<file path="src/rtl/alu_issue_scheduler_pkg.sv">
// Shared rename/issue types: ROB tag, RS entry count, one-hot entry vector.
// Imported by alu_issue_scheduler, oldest_select, renameStage and RSArbiter.
package alu_issue_scheduler_pkg;

  localparam int RS_N  = 4;
  localparam int ROB_W = 3;

  typedef logic [ROB_W-1:0] rob_tag_t;
  typedef logic [RS_N-1:0]  rs_vec_t;

  function automatic logic tag_hit(
    input logic     vld,
    input rob_tag_t a,
    input rob_tag_t b
  );
    return vld && (a == b);
  endfunction

endpackage

</file>
<file path="src/rtl/oldest_select.sv">
// Oldest-ready picker: grants the requester older than all other requesters.
// Ports: req (request vector), older (age matrix), grant (one-hot or zero).
module oldest_select #(
  parameter int N = 4
) (
  input  logic [N-1:0]        req,
  input  logic [N-1:0][N-1:0] older,
  output logic [N-1:0]        grant
);

  always_comb begin
    grant = '0;
    for (int i = 0; i < N; i++) begin
      grant[i] = req[i];
      for (int j = 0; j < N; j++) begin
        if (j != i && req[j] && !older[i][j])
          grant[i] = 1'b0;
      end
    end
  end

endmodule

</file>
<file path="src/rtl/alu_issue_scheduler.sv">
// ALU reservation station: operand wakeup, age-ordered issue, flush.
// Ports: clk, rst_n, allocReq/ready/rob (dispatch), cdb*, fuReady, flush,
//        issueValid/issueGrant (select), ALUBusyVector (occupancy).
module alu_issue_scheduler
  import alu_issue_scheduler_pkg::*;
#(
  parameter int ALU = RS_N - 1,
  parameter int ROB = ROB_W - 1
) (
  input  logic         clk,
  input  logic         rst_n,
  input  logic [ALU:0] allocReq,
  input  logic         ready1,
  input  logic         ready2,
  input  logic [ROB:0] rob1,
  input  logic [ROB:0] rob2,
  input  logic         cdbValid,
  input  logic [ROB:0] cdbTag,
  input  logic         fuReady,
  input  logic         flush,
  output logic         issueValid,
  output logic [ALU:0] issueGrant,
  output logic [ALU:0] ALUBusyVector
);

  localparam int N = ALU + 1;

  logic [ALU:0]           valid;
  logic [ALU:0]           rdy1;
  logic [ALU:0]           rdy2;
  logic [ALU:0][ROB:0]    tag1;
  logic [ALU:0][ROB:0]    tag2;
  logic [ALU:0][ALU:0]    older;
  logic [ALU:0]           req;
  logic [ALU:0]           sel;
  logic [ALU:0]           alloc;
  logic                   byp1;
  logic                   byp2;

  assign req = valid & rdy1 & rdy2;

  oldest_select #(.N(N)) u_sel (
    .req   (req),
    .older (older),
    .grant (sel)
  );

  assign issueValid    = rst_n & fuReady & (|req);
  assign issueGrant    = issueValid ? sel : '0;
  assign ALUBusyVector = rst_n ? valid : '0;

  // Writes into occupied entries are dropped, even if granted this cycle.
  assign alloc = allocReq & ~valid;
  assign byp1  = cdbValid && (cdbTag == rob1);
  assign byp2  = cdbValid && (cdbTag == rob2);

  always_ff @(posedge clk) begin
    if (!rst_n) begin
      valid <= '0;
      rdy1  <= '0;
      rdy2  <= '0;
      tag1  <= '0;
      tag2  <= '0;
      older <= '0;
    end else if (flush) begin
      valid <= '0;
    end else begin
      for (int i = 0; i < N; i++) begin
        if (valid[i] && cdbValid && cdbTag == tag1[i])
          rdy1[i] <= 1'b1;
        if (valid[i] && cdbValid && cdbTag == tag2[i])
          rdy2[i] <= 1'b1;
        if (issueGrant[i])
          valid[i] <= 1'b0;
        if (alloc[i]) begin
          valid[i] <= 1'b1;
          rdy1[i]  <= ready1 | byp1;
          rdy2[i]  <= ready2 | byp2;
          tag1[i]  <= rob1;
          tag2[i]  <= rob2;
          older[i] <= '0;
          // New entry is youngest: every live entry becomes older than it.
          for (int j = 0; j < N; j++)
            older[j][i] <= valid[j];
        end
      end
    end
  end

endmodule

</file>
<file path="config.mk">
export PLATFORM = asap7
export DESIGN_NAME = alu_issue_scheduler
export DESIGN_NICKNAME = d
export VERILOG_FILES = /design/src/rtl/alu_issue_scheduler_pkg.sv /design/src/rtl/oldest_select.sv /design/src/rtl/alu_issue_scheduler.sv
export SDC_FILE = /design/constraint.sdc
export NUM_CORES = 1
export LEC_CHECK = 0
export BUFFER_PORTS_ARGS = -buffer_cell BUFx2_ASAP7_75t_R
export CORE_MARGIN = 2
export CORE_UTILIZATION = 50
export CORNER = BC
export CTS_BUF_LIST = BUFx2_ASAP7_75t_R
export CTS_CLUSTER_SIZE = 12
export DETAILED_ROUTE_END_ITERATION = 6
export PLACE_DENSITY = 0.73
export SYNTH_ARGS = -nofsm -noshare
export SYNTH_HDL_FRONTEND = slang
export SYNTH_SLANG_ARGS = --single-unit
</file>
<file path="constraint.sdc">
# times in ps, capacitances in fF
create_clock -name clk -period 143 [get_ports clk]
set_clock_uncertainty 5 [all_clocks]
set_input_delay 7.15 -clock clk [delete_from_list [all_inputs] [get_ports clk]]
set_output_delay 7.15 -clock clk [all_outputs]
set_load 0.5 [all_outputs]
</file>
==> impl_metrics.tcl, run 1 <==
set metrics [dict create \
    synthDistinctLibCells 32 \
    grt_pass1_vias 2968 \
    yosysTopAreaCell "DFFHQNx1" \
    cts_buffers 5 \
    grt_setup_unrepaired "yes" \
    setup_violations 56 \
    fmax_mhz 5300 \
    critPathLaunchType "flop" \
    hold_ws_ps 2.28 \
    ys_warn_count 1 \
    area_delta_synth_final_pct 32.7 \
    p_switching_uw 340 \
    synth_area_leaders "DFFHQNx1 (34%), OA211x2 (8.0%), XNOR2x2 (7.1%)" \
    max_stage_delay_ps 44 \
    post_dp_cell_area_um2 48.8 \
    grt_pass1_wl_um 1470 \
    cts.sinks 48 \
    totalWireLength_um 931 \
    io_pins 29 \
    worstHoldPathType "primary input to flop" \
    routabilityCongestion 0.570 \
    layout_commonest_cell "BUFx3" \
    synthesis.nets 296 \
    power_frac_seq_pct 49.8 \
    ys_ff_latch 48 \
    required_ps 131 \
    rows 32 \
    peakVddDrop_uv 6590 \
    wl_per_cell_um 2.03 \
    p_leak_uw 0.0388 \
    slew_headroom_pct 84.8 \
    async_flop_share_pct 0 \
    final_hold_viol_count 0 \
    num-nets-final 413 \
    final.min_clock_period_ps 189 \
    powerDensity_nw_per_um2 21000 \
    ys_seq_area_share_pct 34.2 \
    cts_tree "built" \
    path_buf_inv 2 \
    grt_usage_pct 6.72 \
    power_frac_clock_pct 19.7 \
    synthFlopType "DFFHQNx1" \
    place_ws_ps -9.25 \
    final_cell_mix "BUFx3 (64), BUFx2 (50), DFFHQNx1 (47), NAND2x1 (29), OA211x2 (28)" \
    finalCritPeriodShare_pct 132 \
    final_core_utilization_pct 70.1 \
    dieArea_um2 170 \
    clock-root-buffer "BUFx2" \
    cap_violations 0 \
    drt-vias-per-instance 6.72 \
    end_kind "output pin" \
    cts_max_level 2 \
    crit_arrival_ps 176 \
    final_cell_area_um2 54.3 \
    core-area_um2 77.4 \
    port_buffers 28 \
    cp_cell_sequence "BUFx3 > NOR3x2 > AOI22x1 > AND5x2 > BUFx3" \
    path_clk_slew_ps 33 \
    worstPathMaxFanout 4 \
    status "finished, violations left" \
    die_w_um 13.0 \
    finalWorstSetupSlack_ps -45.5 \
    route.detailed.drc 0 \
    path_class "flop to output pin" \
    p_sw_share_pct 29.8 \
    intPower_uw 799 \
    hpwl_um 651 \
    synth_top_area_share_pct 34.2 \
    p_comb_share_pct 30.5 \
    start_util_pct 52.8 \
    grt_max_degree 28 \
    clock_latency_ps 42 \
    n_antenna_cell 0 \
    layout-drive-gt1-share_pct 60.9 \
    drv_slew 0 \
    drt_iter0_drc 56 \
    cts_buffer_depth 2 \
    tightest_slew_ps 48.5 \
    postRouteAntennaNets 0 \
    critical-path-slowest-cell "DFFHQNx1" \
    violations "setup timing" \
    critPathTopFamily "flip-flops" \
    overflow 0 \
    netlist_area_um2 40.9 \
    drt_pass1_iterations 3 \
    timing.critical_path.mode_cell "BUFx3" \
    vias 3077 \
    netlist_instances 276 \
    dieHeight_um 13.0 \
    syn_area_per_cell_um2 0.148 \
]
-- path summary, 6_finish.rpt --
| check | from | endpoint | slack (ps) | depth (start not counted) |
|---|---|---|---|---|
| min reg2reg | older[9] | older[9] | 44 | 2 |
| min | allocReq[3] | rdy1[3] | 2 | 4 |
| max | valid[1] | issueGrant[3] | -46 | 5 |
| max reg2reg | valid[1] | rdy2[1] | -29 | 7 |
-- routing by layer --
metal | routed length, um | part of all wire, % | global-route usage, %
M4 | 70 | 7.5 | 1.68
M6 | 0 | 0 | 0
M7 | 0 | 0 | 0
M2 | 347 | 37 | 14.1
M5 | 22 | 2.4 | 1.50
M3 | 490 | 53 | 15.0
-- metrics by stage --
stage / TNS [ps] / instances / total power, uW
floorplan: -121 / 276 / 808
global placement: -146 / 411 / 882
detailed placement: -168 / 411 / 885
CTS: -563 / 453 / 1130
global route: -943 / 458 / 1170
finish: -703 / 458 / 1140
-- state kept, by name, indices dropped and copies added (netlist names) --
| name | flops |
|---|---|
| tag2 | 12 |
| older | 12 |
| rdy2 | 4 |
| rdy1 | 4 |
| valid | 4 |
| tag1 | 12 |
-- cells in the mapped netlist (4+ instances only) --
master	count
AND2x2	22
OA211x2	28
AND3x1	7
OAI21x1	4
NAND2x1	31
AOI221x1	4
AOI211x1	7
OA21x2	6
XOR2x2	10
DFFHQNx1	48
OR4x1	6
NOR3x1	4
BUFx3	4
OR3x1	6
BUFx2	8
OAI22x1	12
OR5x1	4
INVx1	12
XNOR2x2	18
AO32x1	4
XOR2x1	8
-- power by group through the flow --
stage	clock (uW)	combinational [uW]	sequential, uW
2_1_floorplan	0	224	584
3_3_place_gp	0	298	584
3_5_place_dp	0	301	584
4_1_cts	224	337	567
5_1_grt	239	358	570
6_report	224	347	567
-- kinds of logic (layout without fill, tap and decap cells) --
logic type	count (synthesis)	in the layout	share of synthesized area [%]
xor+xnor	36	36	14.4
compound gates	69	69	22.3
flops	48	48	34.2
simple gates	91	91	22.5
buf+inv	32	150	6.56
-- repair_timing --
item	4_1_cts	5_1_grt
endpoints found under the setup margin	45	57
hold buffers	22	0
pin swaps	10	9
cloned	3	1
resized for setup	36	11
setup buffers	10	5
hold endpoints to repair	36	0
-- final cells by class --
class | count | area [um2]
inverter | 13 | 0.656
fill | 367 | 23.1
timing repair buffer | 129 | 11.8
tap | 64 | 1.87
clock inverter | 3 | 0.175
multi-input combinational | 196 | 25.4
clock buffer | 5 | 0.365
sequential | 48 | 14.0
-- worst min-delay path: cells and delay by family --
kind            cells  cell delay (ps)
compound gates      2               30
buf+inv             2               24
Note: power is estimated with default switching activity, not from simulation.
==> run 2, diff against run 1 <==
==> constraint.sdc (replaced) <==
# times in ps, capacitances in fF
create_clock -name clk -period 143 [get_ports clk]
set_clock_uncertainty 5 [all_clocks]
set_input_delay 35.75 -clock clk [delete_from_list [all_inputs] [get_ports clk]]
set_output_delay 35.75 -clock clk [all_outputs]
set_load 0.5 [all_outputs]
==> run 2 against run 1 <==
Effect of this change:
- the run still ends with setup timing unresolved
- non-clock buffer count increased by 9
- count of clock-buffer cells in the layout unchanged
- fmax decreased by 12%
- global-route usage increased by 0.098 points
- critical path depth unchanged
- die area unchanged
- sequential power about the same
- core utilization increased by 2.3 points
- cell count increased by 1.7%
- critical endpoint is now issueGrant[1]
==> impl_metrics.tcl, run 2 (same netlist as run 1, synthesis figures left out) <==
set metrics [dict create \
    status "finished, violations left" \
    violations "setup timing" \
    final_cell_mix "BUFx3 (87), DFFHQNx1 (46), NAND2x1 (29), OA211x2 (28), BUFx6f (28)" \
    reg.largest.list "older: 12 flops, tag1: 12 flops, tag2: 12 flops" \
    layout-drive-gt1-share_pct 63.2 \
    postRouteAntennaNets 0 \
    layout_commonest_cell "BUFx3" \
    hpwl_um 681 \
    powerDensity_nw_per_um2 20700 \
    dieArea_um2 170 \
    port_buffers 28 \
    drt_iter0_drc 42 \
    wl_m4_um 80 \
    cts_buffer_depth 2 \
    cts_max_level 2 \
    critical-path-slowest-cell "DFFHQNx1" \
    path_clk_slew_ps 35 \
    cts_hold_buf 0 \
    cts_buffers 5 \
    slew_headroom_pct 87.3 \
    area_delta_synth_final_pct 37.1 \
    rows 32 \
    final.min_clock_period_ps 215 \
    grt_usage_pct 6.82 \
    setup_violations 57 \
    core-area_um2 77.4 \
    clock-root-buffer "BUFx2" \
    routabilityCongestion 0.565 \
    final_hold_viol_count 0 \
    path_class "flop to output pin" \
    grt_pass1_wl_um 1480 \
    end_kind "output pin" \
    crit_arrival_ps 174 \
    grt_setup_unrepaired "yes" \
    cap_violations 0 \
    clock_latency_ps 43 \
    cts.sinks 48 \
    tightest_slew_ps 40.6 \
    finalSetupTns_ps -1894 \
    cp_cell_sequence "BUFx6f > BUFx6f > OR4x1 > AOI211x1 > BUFx3" \
    overflow 0 \
    start_util_pct 52.8 \
    multi_input_area_um2 25.6 \
    drt-vias-per-instance 6.72 \
    wirelength_m2_um 343 \
    totalWireLength_um 924 \
    wl_m3_um 469 \
    n_antenna_cell 0 \
    dieHeight_um 13.0 \
    die_w_um 13.0 \
    timing.critical_path.mode_cell "BUFx6f" \
    wl_per_cell_um 1.98 \
    required_ps 102 \
    cts_tree "built" \
    route.detailed.drc 0 \
    peakVddDrop_uv 6660 \
    drt_pass1_iterations 4 \
    p_leak_uw 0.0415 \
    worstPathMaxFanout 3 \
    io_pins 29 \
    final.fill_count 356 \
    regArea_um2 14.0 \
    critPathLaunchType "flop" \
    max_stage_delay_ps 43 \
    finalCritPeriodShare_pct 150 \
    finalWorstSetupSlack_ps -71.8 \
    hold_ws_ps 12.6 \
    worstHoldPathType "primary input to flop" \
    fmax_mhz 4660 \
    min_from "rob1[2]" \
    reg2reg_from "valid[1]" \
    vias 3133 \
    grt_max_degree 15 \
    drv_slew 0 \
    grt_pass1_vias 3011 \
    startpoint "valid[1]" \
    num-nets-final 422 \
]
==> run 2: changes by cell type in the layout (fill, tap and decap cells not counted), sizes merged <==
cell | before | now
BUF | 134 | 143
INV | 16 | 15
==> run 2: path summary, 6_finish.rpt <==
kind / to / slack (ps) / cells after the start
max: issueGrant[1] / -72 / 5
min: tag1[2] / 13 / 2
max reg2reg: tag2[4] / -44 / 8
min reg2reg: older[3] / 46 / 2
==> run 2: critical path, delay by kind of cell, from the launching register on <==
kind                   cells  cell delay, ps
AO/OA/AOI/OAI              1              15
buffers and inverters      3              44
flip-flops                 1              43
AND/OR/NAND/NOR            1              27
==> run 2: repair_timing <==
item / CTS / global route
cloned: 4 / 0
setup buffers: 17 / 9
resized for setup: 40 / 21
pin swaps: 15 / 8
setup endpoints to repair: 57 / 57
==> run 2: routing by layer <==
layer | global-route usage, % | share of wire, %
M2 | 14.6 | 37
M7 | 0 | 0
M3 | 14.5 | 51
M5 | 1.87 | 3.4
M6 | 0 | 0
M4 | 1.89 | 8.7
==> run 2: final cells by class <==
cell class | count | area share, %
Sequential cell | 48 | 25.0
Timing Repair Buffer | 138 | 23.9
Clock inverter | 2 | 0.286
Multi-Input combinational cell | 196 | 45.6
Clock buffer | 5 | 0.650
Tap cell | 64 | 3.33
Inverter | 13 | 1.25
==> run 2: stage by stage <==
| step | total power (uW) | utilization, % | setup slack (ps) | cells | instance area (um2) |
|---|---|---|---|---|---|
| floorplan | 812 | - | -11.3 | 276 | 42.1 |
| global placement | 903 | 66.5 | -27.8 | 435 | 51.5 |
| detailed placement | 905 | 66.5 | -30.7 | 435 | 51.5 |
| CTS | 1150 | 70.7 | -70.7 | 460 | 54.8 |
| global route | 1190 | 72.5 | -75.5 | 466 | 56.1 |
| finish | 1160 | 72.5 | -71.8 | 466 | 56.1 |
==> run 2: power by group <==
group / total, uW / switching [uW] / internal (uW) / leakage (uW)
registers: 568 / 27.4 / 540 / 0.00790
logic: 365 / 147 / 218 / 0.0333
clock network: 231 / 174 / 57.0 / 0.000332
==> run 3, diff against run 2 <==
ABC_AREA = 1   (was default)
BUFFER_PORTS_ARGS = -buffer_cell BUFx3_ASAP7_75t_R   (was -buffer_cell BUFx2_ASAP7_75t_R)
CORE_UTILIZATION = 55   (was 50)
PLACE_DENSITY = 0.79   (was 0.73)
==> run 3 against run 2 <==
Effect of this change:
- global-route usage is 0.53 points lower
- via count is 7.3% lower
- critical endpoint is now issueGrant[2]
- the flow still finishes with violations (setup timing)
- hold slack lost 1.1 ps
- critical path depth increased by 1
- cell count is 0.43% lower
- fmax shrank 3.1%
- highest routed layer unchanged
- core utilization fell by 1.3 points
- die area down 5.8%
- routed wire length is 12% lower
==> impl_metrics.tcl, run 3 <==
set metrics [dict create \
    route.detailed.drc 0 \
    io_pins 29 \
    crit_arrival_ps 181 \
    powerDensity_nw_per_um2 21400 \
    grt_pass1_vias 2862 \
    n_antenna_cell 0 \
    status "finished, violations left" \
    critical-path-slowest-cell "DFFHQNx2" \
    area_delta_synth_final_pct 23.8 \
    synth.top_cells.by_count "DFFHQNx1 (48), INVx1 (46), NOR2x1 (44), NAND2x1 (31), AOI21x1 (28)" \
    grt_pass1_wl_um 1340 \
    timing.critical_path.mode_cell "NAND2x2" \
    drv_slew 0 \
    dieHeight_um 12.7 \
    syn_area_per_cell_um2 0.126 \
    cts_hold_buf 0 \
    netlist_instances 327 \
    worstPathMaxFanout 6 \
    grt_setup_unrepaired "yes" \
    port_buffers 28 \
    core-area_um2 71.9 \
    tightest_slew_ps 46.1 \
    clock-root-buffer "BUFx2" \
    layout_commonest_cell "BUFx3" \
    post_dp_cell_area_um2 49.1 \
    final_cell_area_um2 51.1 \
    hpwl_um 648 \
    routabilityCongestion 0.554 \
    finalCritPeriodShare_pct 155 \
    cts_buffers 5 \
    peakVddDrop_uv 5290 \
    synth_most_common_cell "DFFHQNx1" \
    final_cell_mix "BUFx3 (67), INVx1 (44), DFFHQNx1 (44), NOR2x1 (39), NAND2x1 (29)" \
    synth_top_area_share_pct 33.9 \
    postRouteAntennaNets 0 \
    cap_violations 0 \
    synthFlopType "DFFHQNx1" \
    cts_tree "built" \
    violations "setup timing" \
    totalWireLength_um 812 \
    worstHoldPathType "primary input to flop" \
    die_w_um 12.7 \
    drt-vias-per-instance 6.26 \
    slew_headroom_pct 85.6 \
    async_flop_share_pct 0 \
    cts_buffer_depth 2 \
    reg.largest.list "older: 12 flops, tag1: 12 flops, tag2: 12 flops" \
    p_leak_uw 0.0337 \
    final.fill_count 413 \
    yosysTopAreaCell "DFFHQNx1" \
    path_buf_inv 1 \
    rows 31 \
    dieArea_um2 160 \
    final.min_clock_period_ps 222 \
    overflow 0 \
    cp_cell_sequence "NOR2x2 > NAND2x2 > NAND2x2 > OAI21x1 > NOR2x1 > BUFx3" \
    setup_violations 57 \
    synthesis.nets 347 \
    ys_warn_count 1 \
    num-nets-final 421 \
    grt_usage_pct 6.29 \
    final_core_utilization_pct 71.2 \
    layout-drive-gt1-share_pct 40.3 \
    drt_pass1_iterations 3 \
    drt_iter0_drc 97 \
    required_ps 102 \
    path_clk_slew_ps 32 \
    final_hold_viol_count 0 \
    clock_latency_ps 41 \
    finalPower_uw 1090 \
    path_class "flop to output pin" \
    ys_ff_latch 48 \
    vias 2904 \
    ys_seq_area_share_pct 33.9 \
    wl_per_cell_um 1.75 \
    cts.sinks 48 \
    synthDistinctLibCells 27 \
    cts_max_level 2 \
    end_kind "output pin" \
    finalWorstSetupSlack_ps -78.7 \
    fmax_mhz 4510 \
    synth_area_leaders "DFFHQNx1 (34%), XOR2x2 (9.7%), NOR2x1 (9.3%)" \
    grt_max_degree 26 \
    hold_ws_ps 11.6 \
    netlist_area_um2 41.3 \
    start_util_pct 57.5 \
    max_stage_delay_ps 50 \
    critPathTopFamily "flip-flops" \
    critPathLaunchType "flop" \
]
==> run 3: cell families after synthesis <==
kind of cell	after synthesis	synth area share, %
AO/OA/AOI/OAI	89	24.0
XOR/XNOR	26	10.1
buffers and inverters	66	9.04
flip-flops	48	33.9
AND/OR/NAND/NOR	98	22.9
==> run 3: power breakdown <==
group	internal [uW]	switching (uW)	leakage (uW)	total [uW]
registers	540	24.4	0.00798	564
logic	155	143	0.0254	299
clock network	63.3	167	0.000342	230
total	758	335	0.0337	1090
==> run 3: through the flow <==
step | cells | setup WS [ps] | TNS [ps]
after floorplan | 327 | -24.7 | -366
after global placement | 451 | -28.3 | -727
after detailed placement | 451 | -30.7 | -797
after CTS | 461 | -78.4 | -1393
after global routing | 464 | -87.6 | -1738
final | 464 | -78.7 | -1440
==> run 3: worst register-to-register path: cells and delay by family, from the launching register on <==
| kind | cells | stage delay (ps) |
|---|---|---|
| AO/OA/AOI/OAI | 1 | 18 |
| buffers and inverters | 4 | 61 |
| flip-flops | 1 | 51 |
| AND/OR/NAND/NOR | 2 | 32 |
==> run 3: worst paths after layout <==
check / depth (start not counted) / slack, ps / from / to
worst max-delay path: 6 / -79 / valid[1] / issueGrant[2]
worst max register to register: 7 / -33 / valid[3] / older[14]
worst min register to register: 1 / 34 / tag2[7] / tag2[7]
worst min-delay path: 4 / 12 / allocReq[0] / valid[0]
==> run 3: what timing repair did <==
| action | in CTS | in global routing |
|---|---|---|
| gates resized for setup | 19 | 8 |
| pin swaps | 16 | 3 |
| hold endpoints to repair | 0 | 0 |
| setup endpoints to repair | 57 | 57 |
| setup buffers | 2 | 4 |
| cloned | 0 | 1 |
==> run 3: routing by layer <==
| metal | wire, um | GRT usage, % | part of all wire, % |
|---|---|---|---|
| M7 | 0 | 0 | 0 |
| M6 | 0 | 0 | 0 |
| M5 | 25 | 1.65 | 3.1 |
| M4 | 73 | 1.44 | 9.0 |
| M3 | 404 | 12.7 | 50 |
| M2 | 309 | 14.5 | 38 |
==> run 3: layout make-up <==
cell class              instances  area (um2)  area share [%]
repair buffers                 81        7.90            15.5
multi-input cells             213        24.2            47.4
inverters                      52        2.55            4.99
clock buffers                   6       0.437           0.855
well taps                      62        1.81            3.54
clock inverters                 2       0.131           0.257
flip-flops and latches         48        14.1            27.5
